### src/rtl/synth_cfg_regs.sv
// Configuration register bank for the synth core: pin writes are synchronised into
// shadow registers and committed to the active outputs on the core's frame boundary.
module synth_cfg_regs #(
  parameter int unsigned SYNC_STAGES = 2
) (
  input  logic        clk,
  input  logic        reset,
  input  logic        wr_strobe_pin,
  input  logic [3:0]  wr_addr_pin,
  input  logic [7:0]  wr_data_pin,
  input  logic        frame_tick,
  output logic [19:0] saw_period,
  output logic [7:0]  saw_oct,
  output logic [20:0] mod_period,
  output logic [11:0] mod_oct,
  output logic        mute,
  output logic        pending
);

  localparam int unsigned ADDR_W          = 4;
  localparam int unsigned DATA_W          = 8;
  localparam int unsigned OSC_PERIOD_BITS = 10;
  localparam int unsigned MOD_FIELD_BITS  = 5;
  localparam int unsigned OCT_BITS        = 4;

  typedef struct packed {
    logic [1:0][OSC_PERIOD_BITS-1:0] osc_per;
    logic [1:0][OCT_BITS-1:0]        osc_oct;
    logic [2:0][MOD_FIELD_BITS-1:0]  mod_fld;
    logic [2:0][OCT_BITS-1:0]        mod_oct;
  } cfg_t;

  localparam cfg_t CFG_RESET = '{
    osc_per: {10'd512, 10'd512},
    osc_oct: {4'd4, 4'd4},
    mod_fld: '0,
    mod_oct: {4'hF, 4'hF, 4'hF}
  };

  // Decode one byte write from the register map into a configuration image.
  function automatic cfg_t apply_write(input cfg_t c, input logic [ADDR_W-1:0] a,
                                       input logic [DATA_W-1:0] d);
    cfg_t r;
    r = c;
    case (a)
      4'd0: r.osc_per[0][7:0] = d;
      4'd1: begin r.osc_per[0][9:8] = d[1:0]; r.osc_oct[0] = d[7:4]; end
      4'd2: r.osc_per[1][7:0] = d;
      4'd3: begin r.osc_per[1][9:8] = d[1:0]; r.osc_oct[1] = d[7:4]; end
      4'd4: r.mod_fld[0] = d[4:0];
      4'd5: r.mod_oct[0] = d[3:0];
      4'd6: r.mod_fld[1] = d[4:0];
      4'd7: r.mod_oct[1] = d[3:0];
      4'd8: r.mod_fld[2] = d[4:0];
      4'd9: r.mod_oct[2] = d[3:0];
      default: ;
    endcase
    return r;
  endfunction

  logic [SYNC_STAGES-1:0]             strobe_sync;
  logic [SYNC_STAGES-1:0]             sync_valid;
  logic [SYNC_STAGES-1:0][ADDR_W-1:0] addr_sync;
  logic [SYNC_STAGES-1:0][DATA_W-1:0] data_sync;
  logic                               strobe_d;

  // strobe_d is held high until the chain has refilled after reset, so a strobe
  // already high when reset drops cannot look like a rising edge.
  always_ff @(posedge clk) begin
    if (reset) begin
      strobe_sync <= '0;
      sync_valid  <= '0;
      addr_sync   <= '0;
      data_sync   <= '0;
      strobe_d    <= 1'b1;
    end else begin
      strobe_sync <= {strobe_sync[SYNC_STAGES-2:0], wr_strobe_pin};
      sync_valid  <= {sync_valid[SYNC_STAGES-2:0], 1'b1};
      addr_sync   <= {addr_sync[SYNC_STAGES-2:0], wr_addr_pin};
      data_sync   <= {data_sync[SYNC_STAGES-2:0], wr_data_pin};
      strobe_d    <= sync_valid[SYNC_STAGES-1] ? strobe_sync[SYNC_STAGES-1] : 1'b1;
    end
  end

  logic              wr_ev;
  logic [ADDR_W-1:0] wr_addr;
  logic [DATA_W-1:0] wr_data;

  assign wr_ev   = strobe_sync[SYNC_STAGES-1] & ~strobe_d;
  assign wr_addr = addr_sync[SYNC_STAGES-1];
  assign wr_data = data_sync[SYNC_STAGES-1];

  cfg_t shadow_q, shadow_d, active_q, active_d;
  logic immediate_q, immediate_d, mute_d, pending_d;

  // Commit uses the pre-write shadow; a coincident write lands afterwards and re-arms pending.
  always_comb begin
    shadow_d    = shadow_q;
    active_d    = active_q;
    pending_d   = pending;
    mute_d      = mute;
    immediate_d = immediate_q;
    if (frame_tick && pending) begin
      active_d  = shadow_q;
      pending_d = 1'b0;
    end
    if (wr_ev) begin
      if (wr_addr <= 4'd9) begin
        shadow_d = apply_write(shadow_q, wr_addr, wr_data);
        if (immediate_q) active_d = apply_write(active_d, wr_addr, wr_data);
        else             pending_d = 1'b1;
      end else if (wr_addr == 4'd10) begin
        mute_d      = wr_data[0];
        immediate_d = wr_data[1];
      end else if (wr_addr == 4'd11 && !immediate_q) begin
        pending_d = 1'b1;
      end
    end
  end

  always_ff @(posedge clk) begin
    if (reset) begin
      shadow_q    <= CFG_RESET;
      active_q    <= CFG_RESET;
      mute        <= 1'b1;
      immediate_q <= 1'b0;
      pending     <= 1'b0;
    end else begin
      shadow_q    <= shadow_d;
      active_q    <= active_d;
      mute        <= mute_d;
      immediate_q <= immediate_d;
      pending     <= pending_d;
    end
  end

  assign saw_period = active_q.osc_per;
  assign saw_oct    = active_q.osc_oct;
  assign mod_oct    = active_q.mod_oct;
  assign mod_period = {2'b01, active_q.mod_fld[2], 2'b01, active_q.mod_fld[1],
                       2'b01, active_q.mod_fld[0]};

endmodule

### config.mk
export PLATFORM = asap7
export DESIGN_NAME = synth_cfg_regs
export DESIGN_NICKNAME = d
export VERILOG_FILES = /design/src/rtl/synth_cfg_regs.sv
export SDC_FILE = /design/constraint.sdc
export NUM_CORES = 1
export LEC_CHECK = 0
export BUFFER_PORTS_ARGS = -buffer_cell BUFx2_ASAP7_75t_R
export CAP_MARGIN = 0
export CORE_ASPECT_RATIO = 1.4
export CORE_MARGIN = 0.75
export CORE_UTILIZATION = 45
export CORNER = TC
export DETAILED_ROUTE_END_ITERATION = 8
export HOLD_SLACK_MARGIN = 2.0
export PLACE_DENSITY = 0.64
export SLEW_MARGIN = 20
export SYNTH_ARGS = -nofsm -noshare
export SYNTH_HDL_FRONTEND = slang
export SYNTH_SLANG_ARGS = --single-unit
### constraint.sdc
# times in ps, capacitances in fF
create_clock -name clk -period 230 [get_ports clk]
set_clock_uncertainty 15 [all_clocks]
set_input_delay 57.5 -clock clk [delete_from_list [all_inputs] [get_ports clk]]
set_output_delay 57.5 -clock clk [all_outputs]
set_load 5 [all_outputs]
==> results.py, run 1 <==
metrics = {
    "synthesis": {
        "async_flop_share": 0,
        "yosysMostFrequentCell": "DFFHQNx1",
        "synth.distinct_cells": 30,
        "yosysSeqAreaShare": 0.429,
        "ys_warn_count": 1,
        "ys_top_cells_by_area": "DFFHQNx1 (43%), AO221x1 (6.6%), AND3x1 (5.3%)",
        "syn_avg_cell_area_um2": 0.132,
        "yosys_register_bits": 142,
        "synth_area_um2": 96.6,
        "syn_inst": 730,
        "yosys.area.top_type_share": 0.429,
        "yosys.area.top_type": "DFFHQNx1",
        "synth_ff_type": "DFFHQNx1",
        "synth_common_cells": "DFFHQNx1 (142), INVx1 (84), BUFx2 (63)",
    },
    "clocking": {
        "htree_levels": 4,
        "clkSlewWorstSetupHoldPaths_ps": 17,
        "cts_buffers": 17,
        "cts.sinks": 142,
        "cts_root_buf": "BUFx4",
        "clk_latency_ps": 86,
        "cts_tree": "built",
        "clk_path_buf_depth": 2,
    },
    "cells_and_area": {
        "fin_cells": 1063,
        "nNetsFinal": 940,
        "syn2layout_area_growth_pct": 32.1,
        "multi_input_area_um2": 46.7,
        "seq_area_um2": 41.4,
        "n_fill_cell": 1036,
        "drive_above_1_share": 0.424,
        "postLayoutCellArea_um2": 128,
        "diodes": 0,
    },
    "timing": {
        "period_minus_slack_ps": 269,
        "min_period_over_period": 1.17,
        "finalSetupViolCount": 169,
        "worstMarginPinSlew_ps": 89.7,
        "rsz0062_at_grt": "true",
        "fin_ws_ps": -38.5,
        "fmax_ghz": 3.72,
        "slew_violations": 0,
        "hold_viol": 0,
        "whs_ps": 8.49,
        "relSlewSlack": 0.720,
    },
    "placed_design": {
        "place_inst": 928,
        "dpl.hpwl_um": 1550,
        "dpl_worst_slack_ps": -25.3,
        "placed_area_um2": 109,
        "io_buffers": 72,
        "place_congestion": 0.555,
    },
    "grt": {
        "grt-ovfl-total": 0,
        "grt_usage": 0.112,
        "first_global_vias": 7087,
        "grt_max_degree": 52,
        "grt_pass1_wl_um": 3670,
    },
    "critical_path": {
        "worstPathRequired_ps": 158,
        "start_kind": "flop",
        "end_kind": "output port",
        "crit_type": "flop to output port",
        "critical_path_arrival_ps": 196,
        "worst-path-max-fanout": 2,
    },
    "outcome": {
        "violations": "setup timing",
        "status": "finished with violations",
    },
    "detailed_routing": {
        "first_pass_iters": 4,
        "vias": 7500,
        "drc": 0,
        "drt-initial-drc-count": 200,
        "final_antenna_net_count": 0,
        "wl_per_cell_um": 2.24,
        "via_per_inst": 7.06,
        "finalWirelength_um": 2380,
    },
    "floorplan": {
        "core_area_um2": 210,
        "fp.dieW_um": 13.9,
        "initial_core_util": 0.459,
        "dieArea_um2": 262,
        "ios": 79,
        "rows": 63,
        "dieHeight_um": 18.8,
    },
    "power": {
        "p_per_area_mw_per_mm2": 13900,
        "irDropWorstVdd_mv": 6.22,
        "p_leak_uw": 0.148,
    },
    "worst_hold_path": {
        "worstHoldPathType": "primary input to flop",
    },
    "run": {
        "drv_cap": 0,
    },
}
[through the flow]
stage	power, µW	util	setup TNS (ps)
floorplan	831	-	-922
global placement	855	0.517	-1657
detailed placement	856	0.517	-1731
CTS	1770	0.595	-2976
global route	1800	0.607	-4457
finish	1770	0.607	-3427
[layer usage]
metal  part of all wire  wire (µm)  up-vias  global-route usage
M2                 0.34        815     4099               0.224
M7                    0          0        -                   0
M5                0.026         62        0              0.0313
M1                    -          -     2931                   -
M6                    0          0        0                   0
M4                0.076        182       69              0.0290
M3                 0.55       1320      401               0.254
[state kept, by name, summed over array words and instances (netlist names)]
signal and flops:
wr_data 8, saw_period 20, addr_sync 4, wr_addr 4, sync_valid 2, pending 1
data_sync 8, strobe_d 1, mute 1, mod_oct 12, strobe_sync 2, mod_period 15
saw_oct 8, shadow_q 55, immediate_q 1
[cell families (layout without fill, tap and decap cells)]
| logic type | after synthesis | in the layout | share of synthesized area |
|---|---|---|---|
| compound gates | 194 | 194 | 0.246 |
| buf+inv | 164 | 366 | 0.102 |
| flops | 142 | 142 | 0.429 |
| other cells | 2 | 6 | 0.000906 |
| simple gates | 228 | 229 | 0.223 |
[power breakdown]
part / total, µW / leakage (µW) / internal (µW) / switching, µW
clock network: 918 / 0.0104 / 603 / 315
logic: 105 / 0.106 / 43.9 / 61.5
registers: 746 / 0.0310 / 740 / 6.02
[cells in the final DEF, fill, tap and decap left out, types with 2 or more instances in the layout]
cell	Yosys	final
BUFx3	12	150
DFFHQNx1	142	142
INVx1	84	79
AND3x1	58	58
BUFx6f	2	49
BUFx2	63	46
AO221x1	44	44
OA211x2	40	40
AOI21x1	39	39
AO21x1	33	33
NAND2x1	39	31
OR3x1	25	24
OR4x1	24	24
AND2x2	22	20
OAI21x1	18	18
NOR2x1	19	17
BUFx10	0	17
OR2x2	16	16
NAND3x1	11	11
OA21x2	9	9
NAND2x2	0	8
BUFx24	0	7
AND4x1	7	5
AOI211x1	5	5
AO211x2	5	5
INVx2	1	4
AND5x2	1	4
INVx3	2	4
OR5x1	4	3
INVx5	0	3
TIEHIx1	1	3
TIELOx1	1	3
BUFx12f	0	3
INVx4	0	2
AND2x4	0	2
NOR2x2	0	2
AND4x2	0	2
[final cells by class]
| class | instances | share of cell area |
|---|---|---|
| Inverter | 87 | 0.0316 |
| Tie cell | 6 | 0.00206 |
| Clock buffer | 26 | 0.0497 |
| Sequential cell | 142 | 0.324 |
| Tap cell | 126 | 0.0288 |
| Multi-Input combinational cell | 423 | 0.366 |
| Clock inverter | 6 | 0.00423 |
| Timing Repair Buffer | 247 | 0.193 |
[worst paths after layout]
path,startpoint,to,slack (ps),cells past startpoint
setup / recovery,pending$_SDFF_PP0_,pending,-39,3
hold / removal,wr_strobe_pin,strobe_sync[0]$_SDFF_PP0_,8,4
setup reg to reg,strobe_d$_SDFF_PP1_,shadow_q[10]$_SDFFE_PP1P_,-34,6
hold reg to reg,addr_sync[2]$_SDFF_PP0_,wr_addr[2]$_SDFF_PP0_,29,1
[critical path, cell delays in order (launching register included)]
cell and delay [ps]:
DFFHQNx1 59, INVx2 13, BUFx6f 19, BUFx6f 18
[what timing repair did]
action                                 4_1_cts  5_1_grt
cloned                                       9        2
gates resized for setup                    101       12
setup buffers                               42       22
pin swaps                                   40       53
setup endpoints to repair                  169      169
hold buffers                                28        0
endpoints found under the hold margin       15        0
Note: power is estimated with default switching activity, not from simulation.
==> run 2: changes to the inputs <==
--- a/config.mk
+++ b/config.mk
@@ -5,6 +5,7 @@
 export SDC_FILE = /design/constraint.sdc
 export NUM_CORES = 1
 export LEC_CHECK = 0
+export ABC_AREA = 1
 export BUFFER_PORTS_ARGS = -buffer_cell BUFx2_ASAP7_75t_R
 export CAP_MARGIN = 0
 export CORE_ASPECT_RATIO = 1.4
==> results.py, run 2 <==
metrics = {
    "critical_path": {
        "start_kind": "flop",
        "cpMostUsedCell": "BUFx6f",
        "crit_slowest_cell": "DFFHQNx1",
        "crit_type": "flop to output port",
        "slowest_delay_ps": 62,
        "path_buf_inv": 3,
        "worstReg2RegStart": "wr_addr[3]$_SDFF_PP0_",
        "worstPathRequired_ps": 158,
        "critPathTopFamily": "flip-flops",
        "critical_path_arrival_ps": 197,
        "crit_chain": "INVx3 -> BUFx6f -> BUFx6f",
        "cp-startpoint": "pending$_SDFF_PP0_",
        "end_kind": "output port",
        "worst-path-max-fanout": 2,
    },
    "timing": {
        "fmax_ghz": 3.72,
        "rsz0062_at_grt": "true",
        "period_minus_slack_ps": 269,
        "slew_violations": 0,
        "worstMarginPinSlew_ps": 108,
        "fin_ws_ps": -39.1,
        "finalSetupViolCount": 170,
        "hold_viol": 0,
        "relSlewSlack": 0.661,
        "min_period_over_period": 1.17,
    },
    "cells_and_area": {
        "top_register": "shadow_q",
        "multi_input_area_um2": 59.3,
        "final_common_cell": "BUFx3",
        "diodes": 0,
        "nNetsFinal": 1101,
        "largest_register_ffs": 55,
        "final_cell_mix": "BUFx3 (172), DFFHQNx1 (139), AOI21x1 (116)",
        "syn2layout_area_growth_pct": 40.3,
        "drive_above_1_share": 0.432,
        "n_fill_cell": 1156,
        "seq_area_um2": 41.5,
        "postLayoutCellArea_um2": 149,
    },
    "detailed_routing": {
        "via_per_inst": 6.22,
        "first_pass_iters": 4,
        "drc": 0,
        "finalWirelength_um": 2260,
        "drt-initial-drc-count": 109,
        "final_antenna_net_count": 0,
        "wl_per_cell_um": 1.83,
        "vias": 7658,
    },
    "power": {
        "irDropWorstVdd_mv": 6.05,
        "p_leak_uw": 0.172,
        "p_per_area_mw_per_mm2": 10900,
    },
    "synthesis": {
        "synth_area_um2": 106,
        "yosys_register_bits": 142,
        "yosys.area.top_type_share": 0.390,
        "synth.distinct_cells": 26,
        "syn_inst": 825,
        "yosysMostFrequentCell": "DFFHQNx1",
        "syn_avg_cell_area_um2": 0.129,
        "yosysSeqAreaShare": 0.390,
        "synth_ff_type": "DFFHQNx1",
        "ys_warn_count": 1,
        "synth_common_cells": "DFFHQNx1 (142), AOI21x1 (116), INVx1 (96)",
        "async_flop_share": 0,
        "ys_top_cells_by_area": "DFFHQNx1 (39%), AOI21x1 (13%), OAI21x1 (7.5%)",
        "yosys.area.top_type": "DFFHQNx1",
    },
    "floorplan": {
        "dieHeight_um": 19.7,
        "core_area_um2": 234,
        "ios": 79,
        "fp.dieW_um": 14.5,
        "initial_core_util": 0.453,
        "dieArea_um2": 285,
        "rows": 67,
    },
    "worst_hold_path": {
        "worstHoldPathType": "primary input to flop",
        "min-delay-start": "wr_data_pin[5]",
    },
    "grt": {
        "grt_pass1_wl_um": 3590,
        "grt_max_degree": 36,
        "first_global_vias": 7369,
        "grt-ovfl-total": 0,
        "grt_usage": 0.101,
    },
    "outcome": {
        "status": "finished with violations",
        "violations": "setup timing",
    },
    "clocking": {
        "cts_root_buf": "BUFx4",
        "cts_buffers": 17,
        "cts.sinks": 142,
        "cts_tree": "built",
        "clkSlewWorstSetupHoldPaths_ps": 19,
        "clk_latency_ps": 87,
        "htree_levels": 4,
        "clk_path_buf_depth": 2,
    },
    "placed_design": {
        "io_buffers": 72,
        "placed_area_um2": 121,
        "dpl_worst_slack_ps": -49.5,
        "place_congestion": 0.579,
        "dpl.hpwl_um": 1490,
    },
    "run": {
        "drv_cap": 0,
    },
}
run 2: final timing paths:
path | to | slack [ps] | depth (start not counted)
setup / recovery | pending | -39 | 3
hold / removal | data_sync[5]$_SDFF_PP0_ | 9 | 4
setup reg to reg | saw_oct[6]$_SDFF_PP1_ | -34 | 8
hold reg to reg | sync_valid[1]$_SDFF_PP0_ | 30 | 1
run 2: cell families after synthesis:
group / count (synthesis) / synth area share
simple gates: 259 / 0.249
compound gates: 256 / 0.267
buf+inv: 166 / 0.0930
flops: 142 / 0.390
other cells: 2 / 0.000824
run 2: timing repair:
| item | in CTS | in global routing |
|---|---|---|
| gates resized for setup | 178 | 29 |
| setup endpoints to repair | 169 | 170 |
| pin swaps | 82 | 55 |
| setup buffers | 66 | 33 |
| gates cloned | 12 | 0 |
| hold buffers | 27 | 0 |
| hold endpoints to repair | 22 | 0 |
run 2: area by class of cell:
type	instances	area share
clock buffers	18	0.0256
clock inverters	14	0.0224
inverters	103	0.0339
multi-input cells	516	0.398
flip-flops and latches	142	0.278
well taps	134	0.0262
tie cells	6	0.00176
repair buffers	299	0.213
run 2: through the flow:
stage | std cells | setup TNS, ps | util | hold slack (ps) | power, µW
2_1_floorplan | 829 | -2223 | - | 28.0 | 843
3_3_place_gp | 1063 | -2725 | 0.516 | 29.3 | 866
3_5_place_dp | 1063 | -2898 | 0.516 | 33.2 | 867
4_1_cts | 1200 | -3666 | 0.612 | 6.70 | 1620
5_1_grt | 1232 | -5090 | 0.635 | 2.14 | 1660
6_report | 1232 | -3765 | 0.635 | 8.90 | 1620
run 2: tightest hold or removal path, delay by kind of cell:
| family | cells | cell delay (ps) |
|---|---|---|
| and+or+nand+nor | 1 | 18 |
| buffers and inverters | 3 | 48 |
run 2: power breakdown:
part / leakage, µW / total (µW) / internal, µW / switching, µW
Sequential: 0.0312 / 744 / 737 / 6.42
Combinational: 0.133 / 125 / 51.1 / 74.1
Clock: 0.00788 / 751 / 393 / 358
Total: 0.172 / 1620 / 1180 / 439
run 2: layer usage:
layer / vias to the layer above / wire [µm] / track usage / part of all wire
M7: - / 0 / 0 / 0
M6: 0 / 0 / 0 / 0
M5: 0 / 46 / 0.0248 / 0.020
M4: 54 / 141 / 0.0254 / 0.063
M3: 278 / 1240 / 0.228 / 0.55
M2: 4167 / 824 / 0.208 / 0.37
M1: 3159 / - / - / -
